`src/rtl/out_wrapper_fifo_pkg.sv`:
```
// Shared defaults for the output wrapper FIFO: data/depth parameters and the
// batch FSM state encodings.
package out_wrapper_fifo_pkg;

  localparam int DEF_DATA_W = 21;
  localparam int DEF_DEPTH  = 8;
  localparam int DEF_ADDR_W = 3;

  localparam logic [1:0] ST_IDLE    = 2'd0;
  localparam logic [1:0] ST_COLLECT = 2'd1;
  localparam logic [1:0] ST_FLUSH   = 2'd2;
  localparam logic [1:0] ST_DONE    = 2'd3;

endpackage

```
`src/rtl/out_wrapper_fifo_ram.sv`:
```
// DEPTH x DATA_W register array with a synchronous write port and a registered
// read port whose output register holds its value between reads.
module out_wrapper_fifo_ram #(
  parameter int DATA_W = 21,
  parameter int ADDR_W = 3
) (
  input  logic              clk,
  input  logic              rst,
  input  logic              we,
  input  logic [ADDR_W-1:0] waddr,
  input  logic [DATA_W-1:0] wdata,
  input  logic              re,
  input  logic [ADDR_W-1:0] raddr,
  output logic [DATA_W-1:0] rdata
);

  localparam int DEPTH = 1 << ADDR_W;

  logic [DATA_W-1:0] mem_q [DEPTH];
  logic [DATA_W-1:0] rdata_q;

  // NOTE: the storage array has no reset; stale words are unreachable once the
  // pointers and count are cleared, so only the read register needs one.
  always_ff @(posedge clk) begin
    if (we) mem_q[waddr] <= wdata;
  end

  always_ff @(posedge clk) begin
    if (rst)     rdata_q <= '0;
    else if (re) rdata_q <= mem_q[raddr];
  end

  assign rdata = rdata_q;

endmodule

```
`src/rtl/out_wrapper_fifo.sv`:
```
// Output wrapper behind Mdatapath: circular FIFO with back-pressure, sticky
// overflow, registered read port and a batch tracker that pulses batch_done.
module out_wrapper_fifo
  import out_wrapper_fifo_pkg::*;
#(
  parameter int DATA_W = DEF_DATA_W,
  parameter int DEPTH  = DEF_DEPTH,
  parameter int ADDR_W = DEF_ADDR_W
) (
  input  logic              clk,
  input  logic              rst,
  input  logic              wr_req,
  input  logic [DATA_W-1:0] wr_data,
  input  logic              wDone,
  output logic              full,
  input  logic              rd_req,
  output logic [DATA_W-1:0] rd_data,
  output logic              rd_valid,
  output logic              empty,
  output logic [ADDR_W:0]   count,
  output logic              overflow,
  output logic              batch_done
);

  localparam logic [ADDR_W:0] FULL_CNT = (ADDR_W + 1)'(DEPTH);

  logic [ADDR_W-1:0] wptr_q, rptr_q;
  logic [ADDR_W:0]   count_q, count_d;
  logic              rd_valid_q, overflow_q;
  logic [1:0]        state_q, state_d;
  logic              wr_acc, rd_acc;

  assign full   = (count_q == FULL_CNT);
  assign empty  = (count_q == '0);
  assign wr_acc = wr_req && !full;
  assign rd_acc = rd_req && !empty;

  // NOTE: every combinational output gets a default first, so no latch is inferred.
  always_comb begin
    count_d = count_q;
    if (wr_acc && !rd_acc)      count_d = count_q + 1'b1;
    else if (rd_acc && !wr_acc) count_d = count_q - 1'b1;
  end

  // wDone wins over a same-cycle write in IDLE: that write still joins the batch.
  always_comb begin
    state_d = state_q;
    case (state_q)
      ST_IDLE:    if (wDone) state_d = ST_FLUSH;
                  else if (wr_acc) state_d = ST_COLLECT;
      ST_COLLECT: if (wDone) state_d = ST_FLUSH;
      ST_FLUSH:   if (count_d == '0) state_d = ST_DONE;
      default:    state_d = ST_IDLE;
    endcase
  end

  // NOTE: sequential state uses non-blocking assignments so every register
  // samples pre-edge values regardless of statement order.
  always_ff @(posedge clk) begin
    if (rst) begin
      wptr_q     <= '0;
      rptr_q     <= '0;
      count_q    <= '0;
      rd_valid_q <= 1'b0;
      overflow_q <= 1'b0;
      state_q    <= ST_IDLE;
    end else begin
      if (wr_acc) wptr_q <= wptr_q + 1'b1;
      if (rd_acc) rptr_q <= rptr_q + 1'b1;
      count_q    <= count_d;
      rd_valid_q <= rd_acc;
      overflow_q <= overflow_q | (wr_req && full);
      state_q    <= state_d;
    end
  end

  out_wrapper_fifo_ram #(
    .DATA_W (DATA_W),
    .ADDR_W (ADDR_W)
  ) u_fifo_ram (
    .clk   (clk),
    .rst   (rst),
    .we    (wr_acc),
    .waddr (wptr_q),
    .wdata (wr_data),
    .re    (rd_acc),
    .raddr (rptr_q),
    .rdata (rd_data)
  );

  assign count      = count_q;
  assign rd_valid   = rd_valid_q;
  assign overflow   = overflow_q;
  assign batch_done = (state_q == ST_DONE);

endmodule

```
`config.mk`:
```
export PLATFORM = asap7
export DESIGN_NAME = out_wrapper_fifo
export DESIGN_NICKNAME = d
export VERILOG_FILES = /design/src/rtl/out_wrapper_fifo_pkg.sv /design/src/rtl/out_wrapper_fifo_ram.sv /design/src/rtl/out_wrapper_fifo.sv
export SDC_FILE = /design/constraint.sdc
export NUM_CORES = 1
export LEC_CHECK = 0
export ABC_AREA = 1
export BUFFER_PORTS_ARGS = -buffer_cell BUFx3_ASAP7_75t_R
export CAP_MARGIN = 20
export CELL_PAD_IN_SITES_DETAIL_PLACEMENT = 0
export CELL_PAD_IN_SITES_GLOBAL_PLACEMENT = 2
export CORE_UTILIZATION = 44
export CORNER = BC
export CTS_CLUSTER_DIAMETER = 5
export CTS_CLUSTER_SIZE = 40
export DETAILED_ROUTE_END_ITERATION = 8
export MAX_ROUTING_LAYER = M5
export PLACE_DENSITY = 0.95
export SLEW_MARGIN = 40
export SYNTH_ARGS = -nofsm -noshare
export SYNTH_HDL_FRONTEND = slang
export SYNTH_SLANG_ARGS = --single-unit
```
`constraint.sdc`:
```
# times in ps, capacitances in fF
create_clock -name clk -period 550 [get_ports clk]
set_input_delay 110 -clock clk [delete_from_list [all_inputs] [get_ports clk]]
set_output_delay 110 -clock clk [all_outputs]
set_load 5 [all_outputs]
```
======== After elaboration in Yosys (flattened, before gate mapping) ========
Memory sizes are Yosys's and may differ from the RTL's. A register that Yosys moved wholly into a read port is not among the register bits.
Cells that the tools add are included.
cells by class
  equality and inequality tests ........... 7
  $add $sub $neg .......................... 4
  muxes and demuxes ....................... 9
  bitwise logic cells ..................... 1
  reduce and logical (&&, ||, !) cells .... 13
operators by type and width
  kind                                                                 count
  4-bit logical NOT                                                    2
  2-bit 2-to-1 mux                                                     4
  4-bit 2-to-1 mux                                                     2
  3-bit by 1-bit adder with 3-bit output (second input constant)       2
  2-bit one-hot mux with 3 select lines                                1
  1-bit logical AND                                                    5
  4-bit by 1-bit adder with 4-bit output (second input constant)       1
  2-bit == test (second input constant)                                2
  4-bit == test (second input constant)                                1
  1-bit logical NOT                                                    4
  2-bit inequality test (second input constant)                        2
  4-bit by 1-bit subtractor with 4-bit output (second input constant)  1
  3-bit inequality test (second input constant)                        1
  3-bit AND reduction                                                  1
  2-bit by 1-bit == test with 1-bit output (second input constant)     1
  2-bit logical NOT                                                    1
  1-bit 2-to-1 mux                                                     2
  1-bit bitwise OR                                                     1
storage, ports and cells
  bits in registers ....................... 14
  memories kept ........................... 1
  output and inout port bits .............. 30
  logic and storage cells ................. 41
  memory bits (writable) .................. 168
memory list
  name              depth  width  rd ports  clocked after Yosys merged registers in  wr ports  line                        text
  u_fifo_ram.mem_q  8      21     1         1                                        1         out_wrapper_fifo_ram.sv:19  logic [DATA_W-1:0] mem_q [DEPTH];

======== Logic depth before layout (Yosys ltp) ========
Gate-level depths: netlist of run 1.
  word-level depth ........................ 10
  gate-level depth with buffers ........... 12

======== Hierarchy ========
From an unflattened synthesis of run 1, not the netlist that was laid out.
second synthesis, totals
  cells, all modules ...................... 1126
  area, all modules ....................... 146.529 um^2
by module, submodules not included
  module                sequential area each (um^2)  area an instance (um^2)  times used  cells each
  out_wrapper_fifo_ram  55.112                       131.235                  1           995
  out_wrapper_fifo      4.082                        15.294                   1           131

======== Worst setup path before layout of run 1 ========
Ideal clock, no wire load.
  kind .................................... in2reg
  start point ............................. input wr_req
  end point ............................... register state_q[0]
  slack ................................... 299.6 ps
  stages on the path ...................... 10
  buffers on the path ..................... 0
  setup time .............................. 13.9 ps
  arrival ................................. 236.5 ps
  cells stage by stage .................... INVx1 -> AOI21x1 -> NOR2x2 -> NAND2x2 -> NAND2x2 -> NOR2x2 -> NAND2x1 -> OAI21x1 -> NAND3x1 -> AOI21x1
between the ends
  cells in the longest elaborated chain, start to end .. 8
RTL lines
  item                                    line                    text
  start, declared                         out_wrapper_fifo.sv:12  input logic wr_req,
  1-bit logical AND *                     out_wrapper_fifo.sv:35  assign wr_acc = wr_req && !full;
  1-bit logical NOT                       out_wrapper_fifo.sv:42  else if (rd_acc && !wr_acc) count_d = count_q - 1'b1;
  1-bit logical AND                       out_wrapper_fifo.sv:42
  4-bit 2-to-1 mux                        out_wrapper_fifo.sv:42
  4-bit 2-to-1 mux                        out_wrapper_fifo.sv:41  if (wr_acc && !rd_acc) count_d = count_q + 1'b1;
  4-bit logical NOT                       out_wrapper_fifo.sv:52  ST_FLUSH: if (count_d == '0) state_d = ST_DONE;
  2-bit inequality test (no source line)  -
  3-bit AND reduction (no source line) *  -
  end signal, assigned                    out_wrapper_fifo.sv:73  state_q <= state_d;
  end, declared                           out_wrapper_fifo.sv:30  logic [1:0] state_q, state_d;
Every way passes the cells marked *; elsewhere a longest branch is shown, timed or not.
A chain may end at the register's enable or synchronous reset.

==> out/results.txt, run 1 <==
CTS tree: done
IO buf count: 55
period utilization: 62.47%
Nets: 1102
crit path kind: register to register
crit path DAT: 409 ps
setup_tns: 0 ps
leakage: 94.26 nW
Die ar.: 379.9 um^2
Num CTS Buffers: 27
HP Class: register to register
dpl hpwl: 1617 um
clock buffer depth: 3
CP Capture Type: register
Vias: 8662
CTS resizes: 0
post-synthesis cell count: 1048
Placed Area: 138.7 um^2
# DRC: 0
Worst Max-Slew Pin Slew: 167.1 ps
Post-CTS Setup Bufs: 0
CTS clk-pin slew, worst paths: 14 ps
remaining antenna violation count: 0
Yosys cell types: 24
Final Hold Violating Endpoints: 0
largest net degree at the start of global routing: 44
Core Footprint: 301.4 um^2
clock skew: 4.784 ps
CP Max Fanout: 31
Root Buffer: BUFx4
Total Wirelength: 2646 um
status: finished, final reports clean
vias in the first global route: 7659
minimum clock period: 343.6 ps
Synth Register Bits: 203
die width: 19.49 um
post-route cell area: 147.4 um^2
Initial DRT Pass Iterations: 3
WL M3: 1124 um
average routed wire per standard cell: 2.164 um
vias per inst: 7.083
share of layout cells above drive strength 1: 27.76%
first-pass GRT wire length: 4092 um
Power Density: 13580 nW/um^2
I/O Pins: 56
layout overhead on the synthesized area: 9.519%
Final Max Tran Viols: 0
initial DRC count: 187
Initial Utilization: 44.67%
routability cong.: 0.5778
final setup fails: 0
max cap viols: 0
register area share after synthesis: 43.97%
grt ovf: 0
diodes inserted: 0
Sink Count: 203
Ys Warns: 1
Netlist Area Pre-Place: 134.6 um^2
DR WL M4: 255 um
relative slew slack: 47.79%
M2 Wirelength: 1212 um
Non-Filler Instances: 1223
Core Rows: 64
GRT Overall Usage: 10.83%
RSZ-0062 raised after global routing: false
Max Fclk: 2.910 GHz
CP Data Required Time: 615 ps
worst skew pair latency: 72 ps
htree depth: 1
peak supply drop: 2900 uV
Syn Area/Cell: 0.1285 um^2
CP Launch Type: register
Vert. Die Dim: 19.49 um
Post-Place Cells: 1175
post-synthesis net count: 1074
# hold bufs at CTS: 0
path summary, 6_finish.rpt:
| path | cells past startpoint | start | endpoint | slack (ps) |
|---|---|---|---|---|
| setup reg to reg | 7 | rptr_q[0] | u_fifo_ram.rdata[9] | 206 |
| hold reg to reg | 2 | u_fifo_ram.mem_q[1][8] | u_fifo_ram.mem_q[1][8] | 45 |
| hold / removal | 2 | u_fifo_ram.mem_q[1][8] | u_fifo_ram.mem_q[1][8] | 45 |
| setup / recovery | 7 | rptr_q[0] | u_fifo_ram.rdata[9] | 206 |
synthesized netlist by cell type:
cell	instances	area [um^2]
AO221x1	13	1.895
OA21x2	125	12.76
AND2x2	5	0.4374
OA211x2	39	4.549
INVx2	3	0.1750
XOR2x1	1	0.1750
AND3x1	2	0.1750
AND2x4	1	0.1458
OAI21x1	11	1.283
BUFx2	54	3.937
XOR2x2	3	0.4811
NOR2x1	71	6.211
NOR3x1	2	0.3208
INVx1	105	4.593
BUFx6f	9	1.312
NAND2x1	208	18.20
BUFx3	4	0.3499
NAND3x1	3	0.4811
NOR2x2	3	0.4374
AO21x1	140	12.25
DFFHQNx1	203	59.19
NAND2x2	10	1.458
OR3x1	1	0.08748
AOI21x1	32	3.732
registers in the layout (all words and copies together) (netlist names):
| register | cells |
|---|---|
| u_fifo_ram.mem_q | 168 |
| overflow | 1 |
| rd_valid | 1 |
| rptr_q | 3 |
| count | 4 |
| wptr_q | 3 |
| u_fifo_ram.rdata | 21 |
| state_q | 2 |
metrics by stage:
step	hold WS [ps]	setup WS [ps]	util [%]	power [mW]
2_1_floorplan	43.25	299.6	-	1.339
5_1_grt	45.31	194.7	48.92	2.058
6_report	44.65	206.4	48.92	2.002
4_1_cts	44.61	210.4	48.92	2.010
3_5_place_dp	44.04	205.7	46.03	1.431
3_3_place_gp	44.16	204.4	45.93	1.426
report_power, final:
part / leakage (nW) / internal, mW / total [mW] / switching, mW
Combinational: 57.5 / 0.289 / 0.596 / 0.307
Sequential: 29.6 / 0.743 / 0.816 / 0.0735
Clock: 7.15 / 0.353 / 0.590 / 0.237
final cells by class:
cell class                 instances  area, um^2
timing repair buffer              66       5.949
multi-input combinational        670       65.07
clock inverter                     8       1.604
inverter                         108       4.782
tap                              128       3.732
fill                            1577       154.0
clock buffer                      40       7.115
sequential                       203       59.19
critical path: stages (launching register included):
cell      delay [ps]
DFFHQNx1         103
NOR2x1            89
BUFx3             53
NAND2x1           18
OA211x2           21
AO21x1            13
AO21x1            12
AOI21x1            7
metal layers:
metal / vias to the layer above / track usage (%) / part of all wire, %
M6: 0 / - / 0
M3: 394 / 14.91 / 42
M1: 3475 / - / -
M5: 0 / 1.546 / 2.0
M7: - / - / 0
M2: 4731 / 21.81 / 46
M4: 62 / 2.532 / 9.6
cells in the final DEF (no fill, tap or decap), types with 3 or more instances in the layout:
cell,netlist,layout
NAND2x2,10,10
AO21x1,140,140
AOI21x1,32,32
BUFx4,0,3
BUFx24,0,3
NAND2x1,208,208
OA21x2,125,125
BUFx6f,9,3
NOR2x2,3,3
INVx2,3,4
BUFx12,0,3
AND2x2,5,5
OA211x2,39,39
INVx1,105,104
DFFHQNx1,203,203
AO221x1,13,13
BUFx3,4,63
OAI21x1,11,11
BUFx8,0,24
NAND3x1,3,3
XOR2x2,3,3
NOR2x1,71,71
BUFx2,54,5
cells by family after synthesis:
family,after synthesis,synth area share (%)
flip-flops,203,43.97
AO/OA/AOI/OAI,360,27.08
AND/OR/NAND/NOR,306,20.76
buffers and inverters,175,7.700
XOR/XNOR,4,0.4873
(Power assumes the default switching activity.)
==> run 2, diff against run 1 <==
Settings changed: CORE_UTILIZATION 44 to 37, PLACE_DENSITY 0.95 to 0.87.
Clock period 550 ps to 310 ps, I/O delays scaled along.
==> out/results.txt, run 2 (synthesis gave the netlist of run 1 again) <==
# DRC: 0 (unchanged)
Core Rows: 70 (+9.4%)
CP Data Required Time: 248 ps (-367 ps)
Vias: 8764 (+1.2%)
vias per inst: 6.972 (-1.6%)
Placed Area: 140.7 um^2 (+1.4%)
dpl hpwl: 1726 um (+6.8%)
diodes inserted: 0 (unchanged)
Initial DRT Pass Iterations: 3 (unchanged)
CP Capture Type: primary output
routability cong.: 0.5857 (+1.4%)
Biggest register: u_fifo_ram.mem_q
Core Footprint: 359.3 um^2 (+19%)
FF-to-FF End: state_q[0]
r2r setup slk: 57 ps (-149 ps)
most frequent cells in the layout: NAND2x1 (208), DFFHQNx1 (203), AO21x1 (140)
leakage: 96.98 nW (+2.9%)
pre-CTS setup slack: 62.92 ps (-142.7 ps)
Post-CTS Setup Bufs: 0 (unchanged)
period utilization: 85.35%
Total Wirelength: 2700 um (+2.0%)
htree depth: 1 (unchanged)
die width: 21.08 um (+8.1%)
largest net degree at the start of global routing: 52 (+18%)
GRT Overall Usage: 9.648% (-1.2 points)
Hold Path Depth: 3 (+1)
Vert. Die Dim: 21.08 um (+8.1%)
Worst Max-Slew Pin Slew: 145.5 ps (-21.58 ps)
CTS clk-pin slew, worst paths: 12 ps (about the same)
remaining antenna violation count: 0 (unchanged)
CP Launch Type: register
Non-Filler Instances: 1257 (+2.8%)
crit path kind: register to primary output
setup_tns: 0 ps (unchanged)
post-layout util: 41.79% (-7.1 points)
Power Density: 23600 nW/um^2 (+74%)
relative slew slack: 54.53% (+6.7 points)
CP Max Fanout: 7 (-77%)
Nets: 1121 (+1.7%)
total power: 3.544 mW (+77%)
clock skew: 5.173 ps (+0.3892 ps)
Sink Count: 203 (unchanged)
worst skew pair latency: 74 ps (+2 ps)
Hold Slack: 5.777 ps (-38.87 ps)
Die ar.: 444.2 um^2 (+17%)
hold endpoint: state_q[0]
HP Class: input pin to register
minimum clock period: 264.6 ps
max reg flops: 168 (unchanged)
share of layout cells above drive strength 1: 29.10% (+1.3 points)
post-route cell area: 150.1 um^2 (+1.8%)
Num CTS Buffers: 28 (+3.7%)
status: finished, final reports clean
R2R depth: 11 (+4)
PnR worst setup slack: 45.40 ps (-161.0 ps)
vias in the first global route: 7845 (+2.4%)
Max Fclk: 3.779 GHz
CTS tree: done
Post-Place Cells: 1202 (+2.3%)
grt ovf: 0 (unchanged)
Hold Crit Start: wDone
Final Max Tran Viols: 0 (unchanged)
most common cell after layout, fill and taps aside: NAND2x1
average routed wire per standard cell: 2.148 um (-0.72%)
I/O Pins: 56 (unchanged)
initial DRC count: 152 (-19%)
RSZ-0062 raised after global routing: false
clock buffer depth: 3 (unchanged)
first-pass GRT wire length: 4175 um (+2.0%)
max cap viols: 0 (unchanged)
crit path DAT: 203 ps (-206 ps)
reg2reg start: count[0]
Initial Utilization: 37.48% (-7.2 points)
peak supply drop: 5162 uV (+78%)
Final Hold Violating Endpoints: 0 (unchanged)
layout overhead on the synthesized area: 11.52%
IO buf count: 55 (unchanged)
Root Buffer: BUFx4
final setup fails: 0 (unchanged)
-- run 2: layout make-up --
type                            instances  area [um^2]
Fill cell                            1736        209.1
Multi-Input combinational cell        670        65.07
Sequential cell                       203        59.19
Timing Repair Buffer                   84        7.829
Clock buffer                           33        5.876
Inverter                              108        4.768
Tap cell                              140        4.082
Clock inverter                         19        3.324
-- run 2: where the power goes --
group | total [mW] | switching (mW) | leakage, nW | internal, mW
clock | 1.03 | 0.477 | 6.91 | 0.549
combinational | 1.09 | 0.571 | 60.4 | 0.516
sequential | 1.43 | 0.114 | 29.6 | 1.32
-- run 2: critical path, cell delays in order (launching register included) --
cell      delay [ps]
DFFHQNx1          57
NAND2x2           32
NOR2x1            17
BUFx3             20
-- run 2: timing repair --
action,CTS,global route
gates resized for setup,0,0
endpoints found under the hold margin,0,7
hold buffers,0,3
-- run 2: worst max-delay path by stage --
stage	from	to	slack, ps	cells after the start
detailed placement	count[0]	state_q[0]	63	10
global placement	count[0]	state_q[0]	67	10
floorplan	count[3]	u_fifo_ram.mem_q[5][20]	92	7
finish	count[0]	full	45	3
CTS	count[0]	full	43	3
global route	count[0]	full	36	3
-- run 2: routing by layer --
metal	share of wire [%]	vias to the layer above	global-route usage [%]	routed length, um
M7	0	-	-	0
M6	0	0	-	0
M5	2.0	0	1.499	54
M4	8.9	60	2.017	240
M3	44	347	13.81	1186
M2	45	4842	18.93	1219
M1	-	3515	-	-
